<file path="src/rtl/alu_ctrl_pkg.sv">
// +--------------------------------------------------------------------------+
// | alu_ctrl_pkg : opcode/condition constants, flag indices, FSM states and  |
// | opcode classification shared by the ALU issue controller.  Rev 1.0       |
// +--------------------------------------------------------------------------+
`default_nettype none

package alu_ctrl_pkg;

    localparam logic [4:0] OP_AND = 5'b00000;
    localparam logic [4:0] OP_EOR = 5'b00001;
    localparam logic [4:0] OP_SUB = 5'b00010;
    localparam logic [4:0] OP_RSB = 5'b00011;
    localparam logic [4:0] OP_ADD = 5'b00100;
    localparam logic [4:0] OP_TST = 5'b01000;
    localparam logic [4:0] OP_TEQ = 5'b01001;
    localparam logic [4:0] OP_CMP = 5'b01010;
    localparam logic [4:0] OP_CMN = 5'b01011;
    localparam logic [4:0] OP_ORR = 5'b01100;
    localparam logic [4:0] OP_MOV = 5'b01101;
    localparam logic [4:0] OP_BIC = 5'b01110;
    localparam logic [4:0] OP_MVN = 5'b01111;

    localparam logic [3:0] COND_EQ = 4'b0000;
    localparam logic [3:0] COND_NE = 4'b0001;
    localparam logic [3:0] COND_CS = 4'b0010;
    localparam logic [3:0] COND_CC = 4'b0011;
    localparam logic [3:0] COND_MI = 4'b0100;
    localparam logic [3:0] COND_PL = 4'b0101;
    localparam logic [3:0] COND_VS = 4'b0110;
    localparam logic [3:0] COND_VC = 4'b0111;
    localparam logic [3:0] COND_HI = 4'b1000;
    localparam logic [3:0] COND_LS = 4'b1001;
    localparam logic [3:0] COND_GE = 4'b1010;
    localparam logic [3:0] COND_LT = 4'b1011;
    localparam logic [3:0] COND_GT = 4'b1100;
    localparam logic [3:0] COND_LE = 4'b1101;
    localparam logic [3:0] COND_AL = 4'b1110;
    localparam logic [3:0] COND_NV = 4'b1111;

    localparam int FLAG_Z = 0;
    localparam int FLAG_C = 1;
    localparam int FLAG_N = 2;
    localparam int FLAG_V = 3;

    typedef logic [1:0] state_t;
    localparam state_t ST_IDLE = 2'd0;
    localparam state_t ST_EXEC = 2'd1;
    localparam state_t ST_WB   = 2'd2;

    // Compare/test ops set flags unconditionally and never write a register.
    function automatic logic is_compare(input logic [4:0] op);
        logic res;
        res = 1'b0;
        case (op)
            OP_TST, OP_TEQ, OP_CMP, OP_CMN: res = 1'b1;
            default:                        res = 1'b0;
        endcase
        return res;
    endfunction

    function automatic logic is_arith(input logic [4:0] op);
        logic res;
        res = 1'b0;
        case (op)
            OP_SUB, OP_RSB, OP_ADD, OP_CMP, OP_CMN: res = 1'b1;
            default:                                res = 1'b0;
        endcase
        return res;
    endfunction

    function automatic logic is_legal(input logic [4:0] op);
        logic res;
        res = 1'b0;
        case (op)
            OP_AND, OP_EOR, OP_SUB, OP_RSB, OP_ADD,
            OP_TST, OP_TEQ, OP_CMP, OP_CMN,
            OP_ORR, OP_MOV, OP_BIC, OP_MVN:     res = 1'b1;
            default:                            res = 1'b0;
        endcase
        return res;
    endfunction

endpackage

`default_nettype wire

</file>
<file path="src/rtl/cond_check.sv">
// +--------------------------------------------------------------------------+
// | cond_check : evaluates an ARM condition field against NZCV flags.        |
// | Rev 1.0                                                                  |
// +--------------------------------------------------------------------------+
`default_nettype none

module cond_check
    import alu_ctrl_pkg::*;
(
    input  logic [3:0] cond,
    input  logic [3:0] flags,
    output logic       pass
);

    logic w_z;
    logic w_c;
    logic w_n;
    logic w_v;

    assign w_z = flags[FLAG_Z];
    assign w_c = flags[FLAG_C];
    assign w_n = flags[FLAG_N];
    assign w_v = flags[FLAG_V];

    always_comb begin
        pass = 1'b0;
        case (cond)
            COND_EQ: pass = w_z;
            COND_NE: pass = ~w_z;
            COND_CS: pass = w_c;
            COND_CC: pass = ~w_c;
            COND_MI: pass = w_n;
            COND_PL: pass = ~w_n;
            COND_VS: pass = w_v;
            COND_VC: pass = ~w_v;
            COND_HI: pass = w_c & ~w_z;
            COND_LS: pass = ~w_c | w_z;
            COND_GE: pass = (w_n == w_v);
            COND_LT: pass = (w_n != w_v);
            COND_GT: pass = ~w_z & (w_n == w_v);
            COND_LE: pass = w_z | (w_n != w_v);
            COND_AL: pass = 1'b1;
            COND_NV: pass = 1'b0;
            default: pass = 1'b0;
        endcase
    end

endmodule

`default_nettype wire

</file>
<file path="src/rtl/alu_issue_ctrl.sv">
// +--------------------------------------------------------------------------+
// | alu_issue_ctrl : IDLE->EXEC->WB sequencer in front of a combinational    |
// | ALU; owns NZCV, drives the ALU and the register-file write port. Rev 1.0 |
// +--------------------------------------------------------------------------+
`default_nettype none

module alu_issue_ctrl
    import alu_ctrl_pkg::*;
#(
    parameter int DATA_W     = 32,
    parameter int REG_ADDR_W = 4
) (
    input  logic                  clk,
    input  logic                  rst_n,

    input  logic                  in_valid,
    output logic                  in_ready,
    input  logic [3:0]            in_cond,
    input  logic [4:0]            in_opcode,
    input  logic                  in_setflags,
    input  logic [REG_ADDR_W-1:0] in_rd,
    input  logic [DATA_W-1:0]     in_op1,
    input  logic [DATA_W-1:0]     in_op2,

    input  logic                  flush,
    input  logic                  cpsr_we,
    input  logic [3:0]            cpsr_wdata,

    output logic                  alu_execute,
    output logic [DATA_W-1:0]     alu_data1,
    output logic [DATA_W-1:0]     alu_data2,
    output logic [4:0]            alu_operation,
    input  logic [DATA_W-1:0]     alu_result,
    input  logic [3:0]            alu_flags,

    output logic                  wb_en,
    output logic [REG_ADDR_W-1:0] wb_addr,
    output logic [DATA_W-1:0]     wb_data,
    output logic [3:0]            cpsr_flags,
    output logic                  skipped,
    output logic                  illegal
);

    state_t                r_state;
    state_t                w_state_nxt;

    logic [3:0]            r_cond;
    logic [4:0]            r_opcode;
    logic                  r_setflags;
    logic [REG_ADDR_W-1:0] r_rd;
    logic [DATA_W-1:0]     r_op1;
    logic [DATA_W-1:0]     r_op2;

    logic [DATA_W-1:0]     r_result;
    logic [3:0]            r_res_flags;
    logic                  r_pass;
    logic                  r_illegal;
    logic [3:0]            r_cpsr;

    logic                  w_accept;
    logic                  w_pass;
    logic                  w_legal;
    logic                  w_wb_live;
    logic                  w_commit;
    logic                  w_flag_upd;
    logic [3:0]            w_flags_nxt;

    cond_check u_cond_check (
        .cond  (r_cond),
        .flags (r_cpsr),
        .pass  (w_pass)
    );

    assign w_legal  = is_legal(r_opcode);
    assign in_ready = (r_state == ST_IDLE);
    assign w_accept = in_ready & in_valid;

    always_comb begin
        w_state_nxt = r_state;
        case (r_state)
            ST_IDLE: w_state_nxt = in_valid ? ST_EXEC : ST_IDLE;
            ST_EXEC: w_state_nxt = flush    ? ST_IDLE : ST_WB;
            ST_WB:   w_state_nxt = ST_IDLE;
            default: w_state_nxt = ST_IDLE;
        endcase
    end

    // WB side effects are gated by flush combinationally so an abort in the
    // WB cycle itself still suppresses the write and the status pulses.
    assign w_wb_live  = (r_state == ST_WB) & ~flush;
    assign w_commit   = w_wb_live & ~r_illegal & r_pass;
    assign wb_en      = w_commit & ~is_compare(r_opcode);
    assign illegal    = w_wb_live & r_illegal;
    assign skipped    = w_wb_live & ~r_illegal & ~r_pass;
    assign w_flag_upd = w_commit & (is_compare(r_opcode) | r_setflags);

    always_comb begin
        w_flags_nxt         = r_cpsr;
        w_flags_nxt[FLAG_N] = r_res_flags[FLAG_N];
        w_flags_nxt[FLAG_Z] = r_res_flags[FLAG_Z];
        if (is_arith(r_opcode)) begin
            w_flags_nxt[FLAG_C] = r_res_flags[FLAG_C];
            w_flags_nxt[FLAG_V] = r_res_flags[FLAG_V];
        end
    end

    assign alu_execute   = (r_state == ST_EXEC) & w_pass & w_legal;
    assign alu_data1     = r_op1;
    assign alu_data2     = r_op2;
    assign alu_operation = r_opcode;
    assign wb_addr       = r_rd;
    assign wb_data       = r_result;
    assign cpsr_flags    = r_cpsr;

    always_ff @(posedge clk or negedge rst_n) begin
        if (!rst_n) begin
            r_state     <= ST_IDLE;
            r_cond      <= '0;
            r_opcode    <= '0;
            r_setflags  <= 1'b0;
            r_rd        <= '0;
            r_op1       <= '0;
            r_op2       <= '0;
            r_result    <= '0;
            r_res_flags <= '0;
            r_pass      <= 1'b0;
            r_illegal   <= 1'b0;
            r_cpsr      <= '0;
        end else begin
            r_state <= w_state_nxt;

            if (w_accept) begin
                r_cond     <= in_cond;
                r_opcode   <= in_opcode;
                r_setflags <= in_setflags;
                r_rd       <= in_rd;
                r_op1      <= in_op1;
                r_op2      <= in_op2;
            end

            if (r_state == ST_EXEC) begin
                r_result    <= alu_result;
                r_res_flags <= alu_flags;
                r_pass      <= w_pass;
                r_illegal   <= ~w_legal;
            end

            // A direct MSR-style load overrides any same-cycle flag update.
            if (cpsr_we) begin
                r_cpsr <= cpsr_wdata;
            end else if (w_flag_upd) begin
                r_cpsr <= w_flags_nxt;
            end
        end
    end

endmodule

`default_nettype wire

</file>
<file path="config.mk">
export PLATFORM = asap7
export DESIGN_NAME = alu_issue_ctrl
export DESIGN_NICKNAME = d
export VERILOG_FILES = /design/src/rtl/alu_ctrl_pkg.sv /design/src/rtl/cond_check.sv /design/src/rtl/alu_issue_ctrl.sv
export SDC_FILE = /design/constraint.sdc
export NUM_CORES = 1
export LEC_CHECK = 0
export ABC_AREA = 1
export BUFFER_PORTS_ARGS = -buffer_cell BUFx2_ASAP7_75t_R
export CAP_MARGIN = 0
export CORE_MARGIN = 2
export CORE_UTILIZATION = 45
export CORNER = WC
export DETAILED_ROUTE_END_ITERATION = 8
export MAX_ROUTING_LAYER = M5
export PLACE_DENSITY = 0.77
export RECOVER_POWER = 25
export REMOVE_ABC_BUFFERS = 1
export SYNTH_ARGS = -nofsm -noshare
export SYNTH_HDL_FRONTEND = slang
export SYNTH_HIERARCHICAL = 1
export SYNTH_MINIMUM_KEEP_SIZE = 0
export SYNTH_SLANG_ARGS = --single-unit
</file>
<file path="constraint.sdc">
# times in ps, capacitances in fF
create_clock -name clk -period 350 [get_ports clk]
set_input_delay 17.5 -clock clk [delete_from_list [all_inputs] [get_ports clk]]
set_output_delay 17.5 -clock clk [all_outputs]
set_load 10 [all_outputs]
</file>
==> Word level (Yosys, flattened, before mapping) <==
Memories as Yosys holds them, arrays and structs flattened.
Index checks and enable logic that the tools add are counted.
{ "totals": {"reg_bits": 122, "romBits": 16, "input_bits": 123, "out_inout_bits": 114, "elab_cells": 82, "mem_count": 1} }
{ "mem_list": {"columns": ["name", "depth", "width", "rd", "rd_ports_with_merged_regs", "write_ports", "line", "text"], "rows": [
  ["(no name shown)", 16, 1, 1, 0, 0, "alu_ctrl_pkg.sv:74", "case (op)"]
]} }
{ "classes": {"n_eq_ne": 26, "mux": 11, "n_bitwise": 24, "n_reduce_logical": 7} }
{ "ops": {"columns": ["cell", "count"], "rows": [
  ["$eq 4x4->1 const B", 8],
  ["$eq 5x4->1 const B", 4],
  ["$eq 4x3->1 const B", 4],
  ["$pmux 1 s16", 1],
  ["$and 1x1->1", 12],
  ["$eq 5x2->1 const B", 2],
  ["$not 1->1", 9],
  ["$eq 4x2->1 const B", 2],
  ["$mux 4", 2],
  ["$mux 1", 6],
  ["$eq 5x3->1 const B", 1],
  ["$reduce_or 5->1", 1],
  ["$eq 4x1->1 const B", 1],
  ["$logic_not 4->1", 1],
  ["$pmux 2 s2", 1],
  ["$reduce_bool 2->1", 2],
  ["$reduce_or 4->1", 1],
  ["$or 1x1->1", 3],
  ["$eq 2x1->1 const B", 1],
  ["$eq 2x2->1 const B", 1],
  ["$logic_not 2->1", 1],
  ["$mux 2", 1],
  ["$reduce_and 2->1", 1],
  ["$eq 1x1->1", 1],
  ["$ne 1x1->1", 1]
]} }

==> Longest topological paths before layout <==
Gate-level depths: netlist (run 1).
{ "depth": {"word_depth": 7, "ltp_mapped": 11, "ltp_nobuf": 10} }

==> Hierarchy <==
The synthesis (run 1) kept the hierarchy.
{ "by_module_without_submodules": {"columns": ["module", "instances", "cells_each", "area_per_inst_um2"], "rows": [
  ["alu_issue_ctrl", 1, 544, 79.403],
  ["cond_check", 1, 47, 4.505]
]} }

==> Least setup slack after synthesis (run 1) <==
Ideal clock, no wire load.
{ "synth_timing": {"path_kind": "register to output", "startpoint": "register r_cpsr[3] (netlist: cpsr_flags[3])", "endpoint": "output port alu_execute", "t_arrival_ps": 460.4, "required_time_ps": 332.5, "path_slack_ps": -127.9, "stages_incl_launch_ff": 10, "n_path_buf": 0, "path_cell_list": "DFFASRHQNx1 INVx1 XNOR2x2 NOR2x1 OAI21x1 NAND2x1 NOR2x1 AOI21x1 AND3x1 AND2x2"} }
{ "synth_via": {"elab_chain_cells": 5, "word_cells_on_any_way": 8, "cone_classes": "2 x eq/ne; 1 x mux; 5 x bitwise"} }
{ "synth_rtl": {"columns": ["item", "line", "text"], "rows": [
  ["start, declared", "alu_issue_ctrl.sv:58", "logic [3:0] r_cpsr;"],
  ["start signal, assigned", "alu_issue_ctrl.sv:150", "r_cpsr <= cpsr_wdata;"],
  ["start signal, assigned", "alu_issue_ctrl.sv:152", "r_cpsr <= w_flags_nxt;"],
  ["$ne 1x1->1 or $eq 1x1->1 (tied branches)", null, null],
  ["$or 1x1->1 or $and 1x1->1 (tied branches)", "cond_check.sv:41, cond_check.sv:40", null],
  ["$pmux 1 s16 *", "cond_check.sv:27", "case (cond)"],
  ["net w_pass", "alu_issue_ctrl.sv:61", "logic w_pass;"],
  ["$and 1x1->1 * (2 in series)", "alu_issue_ctrl.sv:107", "assign alu_execute = (r_state == ST_EXEC) & w_pass & w_legal;"],
  ["end, declared", "alu_issue_ctrl.sv:29", "output logic alu_execute,"]
]} }
The timed path passes the listed nets; every way through them passes the cells marked *.

==> Worst setup path after layout (run 1) <==
{ "layout_timing": {"startpoint": "register r_cond[1]", "endpoint": "output port alu_execute"} }
{ "layout_via": {"elab_chain_cells": 4, "word_cells_on_any_way": 19, "cone_classes": "15 x eq/ne; 1 x mux; 2 x bitwise; 1 x reduce/logical"} }
{ "layout_rtl": {"columns": ["item", "line", "text"], "rows": [
  ["start, declared", "alu_issue_ctrl.sv:47", "logic [3:0] r_cond;"],
  ["start signal, assigned", "alu_issue_ctrl.sv:133", "r_cond <= in_cond;"],
  ["$eq 4x4->1, or another cell as far along", "cond_check.sv:27", null],
  ["$pmux 1 s16 *", "cond_check.sv:27", null],
  ["net w_pass", "alu_issue_ctrl.sv:61", null],
  ["$and 1x1->1 * (2 in series)", "alu_issue_ctrl.sv:107", null]
]} }
Marks and branches as above.

==> results of run 1 <==
layer usage:
layer  vias to the layer above  share of wire
M3                        1145           0.52
M2                        4951           0.26
M6                           0              0
M4                         214           0.15
M5                           0          0.070
M1                        3352              -
M7                           -              0
critical path: stages, from the launching register on:
cell and delay, ps:
DFFASRHQNx1 102, INVx2 43, INVx3 23, NAND2x1 29
NOR2x1 24, AO21x1 39, AOI21x1 22, AOI21x1 18
AND3x1 28, AND2x2 34, BUFx6f 34
placed cells by master, fill, tap and decap left out, types with 2 or more instances in the layout:
master,n
BUFx2,644
AO21x1,122
DFFASRHQNx1,122
TIEHIx1,122
INVx1,114
NOR2x2,78
NOR2x1,54
BUFx6f,32
BUFx3,28
BUFx12f,20
BUFx10,17
INVx2,14
NAND2x1,12
OAI21x1,8
INVx4,7
AOI21x1,7
AND3x1,6
NAND3x1,6
AND2x2,4
BUFx4,4
INVx3,4
BUFx4f,4
NAND2x2,3
INVx5,3
AND3x4,2
NOR3x1,2
OA21x2,2
timing repair:
action                                 in CTS  in global routing
setup endpoints to repair                  27                129
hold buffers                              224                185
setup buffers                              17                 13
endpoints found under the hold margin     167                119
gates cloned                                1                 16
pin swaps                                  12                 28
per-stage QoR:
step | TNS (ps) | worst slack [ps] | instance area [sq um]
floorplan | -13616 | -143 | 86.6
global placement | -142 | -81.6 | 110
detailed placement | -156 | -85.8 | 110
CTS | -2150 | -181 | 136
global route | -4618 | -207 | 159
finish | -3921 | -188 | 159
area by class of cell:
cell class,instances,area (sq um)
timing repair buffer,731,60.1
sequential,122,46.2
multi-input combinational,311,33.7
fill,518,19.9
inverter,132,6.14
tie,122,5.34
clock buffer,19,3.75
tap,98,2.86
clock inverter,12,1.31
where the power goes:
part | total, uW | internal (uW) | switching [uW]
clock | 339 | 189 | 150
combinational | 704 | 271 | 431
sequential | 420 | 353 | 67.3
total | 1460 | 813 | 648
flip-flops by register name, summed over array words and instances (netlist names), 2 cells and up:
register and flops:
cpsr_flags 4, alu_operation 5, r_state 2, alu_data2 32
wb_addr 4, alu_data1 32, wb_data 32, r_res_flags 4
r_cond 4
cell families (layout without fill, tap and decap cells):
kind of cell	count (synthesis)	after routing	synth area share
and+or+nand+nor	168	169	0.189
buffers and inverters	158	894	0.103
AOI/OAI and AO/OA	140	140	0.153
DFF	122	122	0.551
xor gates and xnor gates	2	2	0.00382
other	1	122	0.000521
how the worst max path moves through the flow:
stage,startpoint,end,slack [ps]
floorplan,r_state[1],r_illegal,-143
global placement,r_cond[3],alu_execute,-82
detailed placement,r_cond[0],alu_execute,-86
CTS,r_cond[3],alu_execute,-181
global route,r_cond[3],alu_execute,-207
finish,r_cond[1],alu_execute,-188
==> results.cfg, run 1 <==
[routing]
route.m4.wl_um = 559
wl_per_cell_um = 2.37
routed_wl_um = 3670
wirelength_m2_um = 945
drtAntennaViolNets = 0
dr.pass1.iters = 4
m3RoutedLength_um = 1910
post_drt_via_cell_ratio = 6.25
drt_iter0_drc = 341
dr_total_vias = 9662
drc = 0

[layout]
final_nets = 1560
final_util = 0.889
area_growth_pct = 89.9
antennaDiodeCount = 0
drive_gt1_frac = 0.602
layout.cells.non_filler = 1547

[logic_synthesis]
synth_seq_cells = 122
yosys_warnings = 33
synth_area_sq_um = 83.9
yosysMostFrequentCell = NOR2x1
yosysTopAreaCell = DFFASRHQNx1
synth_common_cells = 129 x NOR2x1, 122 x AO21x1, 122 x DFFASRHQNx1, 122 x INVx1
synthTopCellsByArea = DFFASRHQNx1 55%, NOR2x1 13%, AO21x1 13%
netlist_instances = 591
synthArstFlopShare = 1.00
synth_ff_type = DFFASRHQNx1
synthDistinctLibCells = 27
synth_top_cell_area_share = 0.551
yosysSeqAreaShare = 0.551
syn_avg_cell_area_sq_um = 0.142

[cts]
cts-root-buf = BUFx4
cts_max_level = 4
path_clk_slew_ps = 22
cts_tree = done
cts_max_path_buffers = 2
cts.sinks = 122
numCtsBuffers = 17
insertion_delay_ps = 123

[global_route]
grt_pass1_wl_um = 3690
busiest_layer = M3
use_m4 = 0.0433
grt_util_m2 = 0.181
grt_pass1_vias = 7432
grt_use_total = 0.124
gr-total-overflow = 0
grt_max_degree = 49
use_m3 = 0.194

[setup_path]
cp.arrival_ps = 520
worstReg2RegEnd = r_pass
r2r_cells = 11
critPathRequiredTime_ps = 333
crit_path_end_kind = primary output
r2r_slack_ps = -57
r2r_start = r_cond[3]
crit_fanout = 6
startpoint_type = flop
critical_path_class = reg2out

[die]
die_h_um = 17.7
num_rows = 49
design.core.area_sq_um = 179
dieArea_sq_um = 312
die-width_um = 17.7
start_util = 0.468
ios = 237

[placed_design]
gp_congestion = 0.622
port-buffer-count = 236
place_inst = 1062
hpwlAfterDp_um = 1660

[pwr]
leakage_uw = 1.78
total_power_uw = 1460
power_density_nw_per_um2 = 9180
vdd_ir_drop_max_uv = 4040

[status]
status = complete, but fails checks
failed_checks = max-slew violations, negative setup slack

[min_path]
hold-path-cell-count = 5
min_from = alu_flags[3]
hold_end = r_res_flags[3]
hold_path.class = in2reg

[timing]
rsz0062_at_grt = true
max_freq_mhz = 1860
min_period_ps = 538
holdWs_ps = 3.88
maxSlewHeadroom = -0.131
worst_pin_slew_ps = 362
setup_violations = 123
finalHoldViolations = 0
period_share = 1.54
setup_slack_ps = -188
drv_slew = 49
fin_worst_skew_ps = 7.20

[run]
cap_violations = 0
Note: power is estimated with default switching activity, not from simulation.
==> run 2, diff against run 1 <==
Settings changed: CORE_UTILIZATION 45 to 46, PLACE_DENSITY 0.77 to 0.78, SKIP_LAST_GASP set to 1.
==> run 2 against run 1 <==
Net effect:
- the flow finishes with violations (negative setup slack)
- die area fell by 1.7%
- clock power rose by 3%
- final area rose by 1.1%
- non-clock buffer count fell by 7
- via count fell by 2.4%
- total power rose by 1.5%
- global-route usage rose by 0.57 points
- sequential cell count did not move
- final cell count fell by 0.58%
- count of clock-buffer cells in the layout rose by 6
- maximum frequency fell by 1.3%
- critical path type unchanged
- critical endpoint unchanged
==> results.cfg, run 2 (synthesis gave the netlist of run 1 again) <==
[timing]
setup_tns_ps = -4946
finalHoldViolations = 0
maxSlewHeadroom = 0.523
worst_pin_slew_ps = 152
setup_slack_ps = -195
max_freq_mhz = 1840
period_share = 1.56
fin_worst_skew_ps = 7.18
min_period_ps = 545
setup_violations = 126
drv_slew = 0
rsz0062_at_grt = true

[pwr]
power_density_nw_per_um2 = 9210
vdd_ir_drop_max_uv = 4050
p_int_uw = 849
switchingPower_uw = 634
p_seq_frac = 0.283
p_sw_frac = 0.427
p_clk_frac = 0.235
pwr-share-comb = 0.482
leakage_uw = 1.85

[die]
die_h_um = 17.5
dieArea_sq_um = 306
ios = 237
die-width_um = 17.5
start_util = 0.472
num_rows = 49
design.core.area_sq_um = 178

[routing]
drc = 0
wl_per_cell_um = 2.35
drtAntennaViolNets = 0
routed_wl_um = 3620
drt_iter0_drc = 177
dr_total_vias = 9430
dr.pass1.iters = 4
post_drt_via_cell_ratio = 6.13

[cts]
cts-root-buf = BUFx4
numCtsBuffers = 17
cts_max_level = 4
cts_max_path_buffers = 2
path_clk_slew_ps = 23
insertion_delay_ps = 121
cts.sinks = 122
cts_tree = done

[setup_path]
critPathRequiredTime_ps = 333
crit_fanout = 5
r2r_start = r_state[0]
crit_start = r_cond[2]
crit_path_end_kind = primary output
cp.arrival_ps = 527
critical_path_class = reg2out
startpoint_type = flop

[layout]
mostFrequentLayoutCell = BUFx2
final_nets = 1552
layout_common_cells = 644 x BUFx2, 122 x AO21x1, 122 x DFFASRHQNx1, 122 x TIEHIx1, 114 x INVx1
layout.cells.non_filler = 1538
drive_gt1_frac = 0.608
antennaDiodeCount = 0
area_growth_pct = 92.1

[global_route]
gr-total-overflow = 0
grt_pass1_vias = 7660
grt_pass1_wl_um = 3830
grt_max_degree = 50
grt_use_total = 0.129

[run]
cap_violations = 0

[min_path]
hold_path.class = in2reg
min_from = in_op2[5]

[placed_design]
hpwlAfterDp_um = 1700
post-place-ws_ps = -93.7
port-buffer-count = 236
place_inst = 1066
gp_congestion = 0.625

[status]
status = complete, but fails checks
failed_checks = negative setup slack
[run 2: cell count changes in the layout (fill, tap and decap cells not counted), moves of 2 or more]
cell and delta:
BUFx8 +3, NOR2x2 +10, BUFx10 +2, BUFx6f -9
INVx4 -4, INVx3 +3, BUFx3 -10, INVx5 -3
BUFx12f +13, NOR2x1 -11
[run 2: power by group through the flow]
| stage | Sequential, uW | Clock [uW] | Combinational, uW |
|---|---|---|---|
| 6_report | 421 | 349 | 715 |
| 5_1_grt | 423 | 358 | 733 |
| 4_1_cts | 400 | 346 | 587 |
| 3_5_place_dp | 404 | 0 | 543 |
| 3_3_place_gp | 403 | 0 | 538 |
| 2_1_floorplan | 400 | 0 | 411 |
[run 2: final timing paths]
path	endpoint	slack, ps	depth (start not counted)
max	alu_execute	-195	10
min	alu_data2[5]	4	5
max reg2reg	alu_data2[12]	-60	8
min reg2reg	alu_data2[24]	112	2
max in group asynchronous	alu_data1[28]	250	5
min in group asynchronous	alu_data1[6]	18	5
[run 2: what timing repair did]
action	CTS	global route
setup buffers	13	26
hold buffers	224	160
gates cloned	0	22
pin swaps	16	31
hold endpoints to repair	168	119
setup endpoints to repair	13	131
[run 2: stage by stage]
stage | utilization | area (sq um) | hold slack, ps | total power (uW)
after floorplan | - | 86.6 | -10.7 | 811
final | 0.906 | 161 | 4.33 | 1480
after global placement | 0.623 | 111 | 53.7 | 942
after detailed placement | 0.623 | 111 | 53.9 | 947
after CTS | 0.755 | 134 | -73.0 | 1330
after global routing | 0.906 | 161 | 0.00527 | 1510
[run 2: critical path: stages (launching register included)]
cell	delay [ps]
DFFASRHQNx1	87
INVx1	35
BUFx2	41
NOR2x1	31
OAI21x1	25
NAND2x1	26
NOR2x1	24
AOI21x1	20
AND3x1	44
AND2x2	34
BUFx6f	34
[run 2: routing by layer]
layer | track usage | vias up | share of wire | wire [um]
M4 | 0.0359 | 211 | 0.13 | 459
M5 | 0.0576 | 0 | 0.080 | 288
M6 | - | 0 | 0 | 0
M2 | 0.180 | 4905 | 0.26 | 923
M1 | - | 3334 | - | -
M3 | 0.213 | 980 | 0.54 | 1950
M7 | - | - | 0 | 0
[run 2: cell type report]
type                    count  area [sq um]
flip-flops and latches    122          46.2
multi-input cells         310          34.2
clock inverters             5         0.379
tie cells                 122          5.34
fillers                   528          16.7
well taps                  98          2.86
clock buffers              25          4.65
inverters                 132          6.14
repair buffers            724          61.3
==> run 3, diff against run 2 <==
Settings changed: CORE_UTILIZATION 46 to 25, PLACE_DENSITY 0.78 to unset.
==> run 3 against run 2 <==
Net effect:
- the flow still finishes with violations (negative setup slack)
- critical path depth is 1 higher
- global-route usage is 5.0 points lower
- register-to-register slack worse by 48 ps
- maximum frequency is 1.8% higher
- first-iteration DRC count is 7.9% higher
- sequential cell count stayed put
- total power is 2.7% higher
- largest power group unchanged
==> results.cfg, run 3 (synthesis gave the netlist of run 1 again) <==
[status]
status = complete, but fails checks
failed_checks = negative setup slack

[global_route]
grt_util_m2 = 0.119
grt_use_total = 0.0792
gr-total-overflow = 0
grt_pass1_wl_um = 3830
grt_max_degree = 41
use_m4 = 0.0251
grt_pass1_vias = 7355
busiest_layer = M3
use_m3 = 0.122

[setup_path]
crit_path_end_kind = primary output
r2r_slack_ps = -109
r2r_cells = 13
r2r_start = r_cond[3]
crit_fanout = 3
startpoint_type = flop
worstReg2RegEnd = r_pass
critical_path_class = reg2out
crit_start = r_cond[3]
cp.arrival_ps = 518
critPathRequiredTime_ps = 333

[min_path]
hold_path.class = in2reg
hold-path-cell-count = 5
hold_end = wb_data[6]
min_from = alu_result[6]

[die]
ios = 237
start_util = 0.254
die_h_um = 22.3
dieArea_sq_um = 498
num_rows = 67
die-width_um = 22.3
design.core.area_sq_um = 330

[timing]
holdWs_ps = 5.88
worst_pin_slew_ps = 132
setup_slack_ps = -185
finalHoldViolations = 0
drv_slew = 0
min_period_ps = 535
rsz0062_at_grt = true
setup_violations = 126
period_share = 1.53
fin_worst_skew_ps = 7.59
setup_tns_ps = -4275
maxSlewHeadroom = 0.587
max_freq_mhz = 1870

[layout]
final_util = 0.517
final_nets = 1648
finalInstanceArea_sq_um = 171
antennaDiodeCount = 0
seqCellArea_sq_um = 46.2
drive_gt1_frac = 0.633
layout_common_cells = 736 x BUFx2, 122 x AO21x1, 122 x DFFASRHQNx1, 122 x TIEHIx1, 113 x INVx1
n_fill_cell = 1379
mostFrequentLayoutCell = BUFx2
multiInputGateArea_sq_um = 34.2
area_growth_pct = 103

[routing]
dr_total_vias = 9204
wl_per_cell_um = 1.95
post_drt_via_cell_ratio = 5.50
routed_wl_um = 3260
drt_iter0_drc = 191
drtAntennaViolNets = 0
dr.pass1.iters = 4
drc = 0

[pwr]
vdd_ir_drop_max_uv = 2920
total_power_uw = 1520
leakage_uw = 1.98
power_density_nw_per_um2 = 8940

[cts]
cts_tree = done
cts-root-buf = BUFx4
path_clk_slew_ps = 22
numCtsBuffers = 17
cts_max_level = 4
cts.sinks = 122
cts_max_path_buffers = 2
insertion_delay_ps = 124

[placed_design]
hpwlAfterDp_um = 1830
port-buffer-count = 236
placed_cell_area_sq_um = 112
gp_congestion = 0.600

[run]
cap_violations = 0
[run 3: cell count changes in the layout (fill, tap and decap cells not counted), sizes merged]
| cell | before | now |
|---|---|---|
| BUF | 749 | 850 |
| INV | 137 | 134 |
[run 3: where the power goes]
group	internal [uW]	switching (uW)
registers	353	62.6
logic	299	425
clock network	248	135
[run 3: how the worst max path moves through the flow]
stage	end	slack, ps	depth (start not counted)
2_1_floorplan	r_illegal	-143	5
3_3_place_gp	alu_execute	-85	11
3_5_place_dp	alu_execute	-93	11
4_1_cts	alu_execute	-192	11
5_1_grt	alu_execute	-213	11
6_report	alu_execute	-185	11
[run 3: area by class of cell]
class	count	share of cell area
Multi-Input combinational cell	310	0.201
Clock inverter	2	0.000940
Clock buffer	30	0.0319
Tie cell	122	0.0313
Timing Repair Buffer	820	0.405
Sequential cell	122	0.271
Tap cell	134	0.0229
Inverter	132	0.0362
[run 3: what timing repair did]
| action | CTS | global route |
|---|---|---|
| setup endpoints to repair | 18 | 131 |
| hold buffers | 233 | 242 |
| pin swaps | 16 | 25 |
| setup buffers | 17 | 23 |
| hold endpoints to repair | 219 | 119 |
| cloned | 3 | 21 |
[run 3: worst max-delay path, stage by stage (launching register included)]
cell	delay, ps
DFFASRHQNx1	99
INVx2	32
INVx4	16
OR2x2	40
NOR2x1	19
OAI21x1	17
NAND2x1	23
NOR2x1	20
AOI21x1	19
AND3x1	41
AND2x2	33
BUFx6f	33
[run 3: per-stage QoR]
step                      setup WS [ps]  instances
final                              -185       1672
after global placement            -85.2       1106
after floorplan                    -143        686
after detailed placement          -93.0       1106
after CTS                          -192       1390
after global routing               -213       1672
[run 3: layer usage]
metal	vias to the layer above	wire length (um)
M7	-	0
M6	0	0
M5	0	247
M4	193	305
M3	641	1670
M2	4842	1030
M1	3528	-
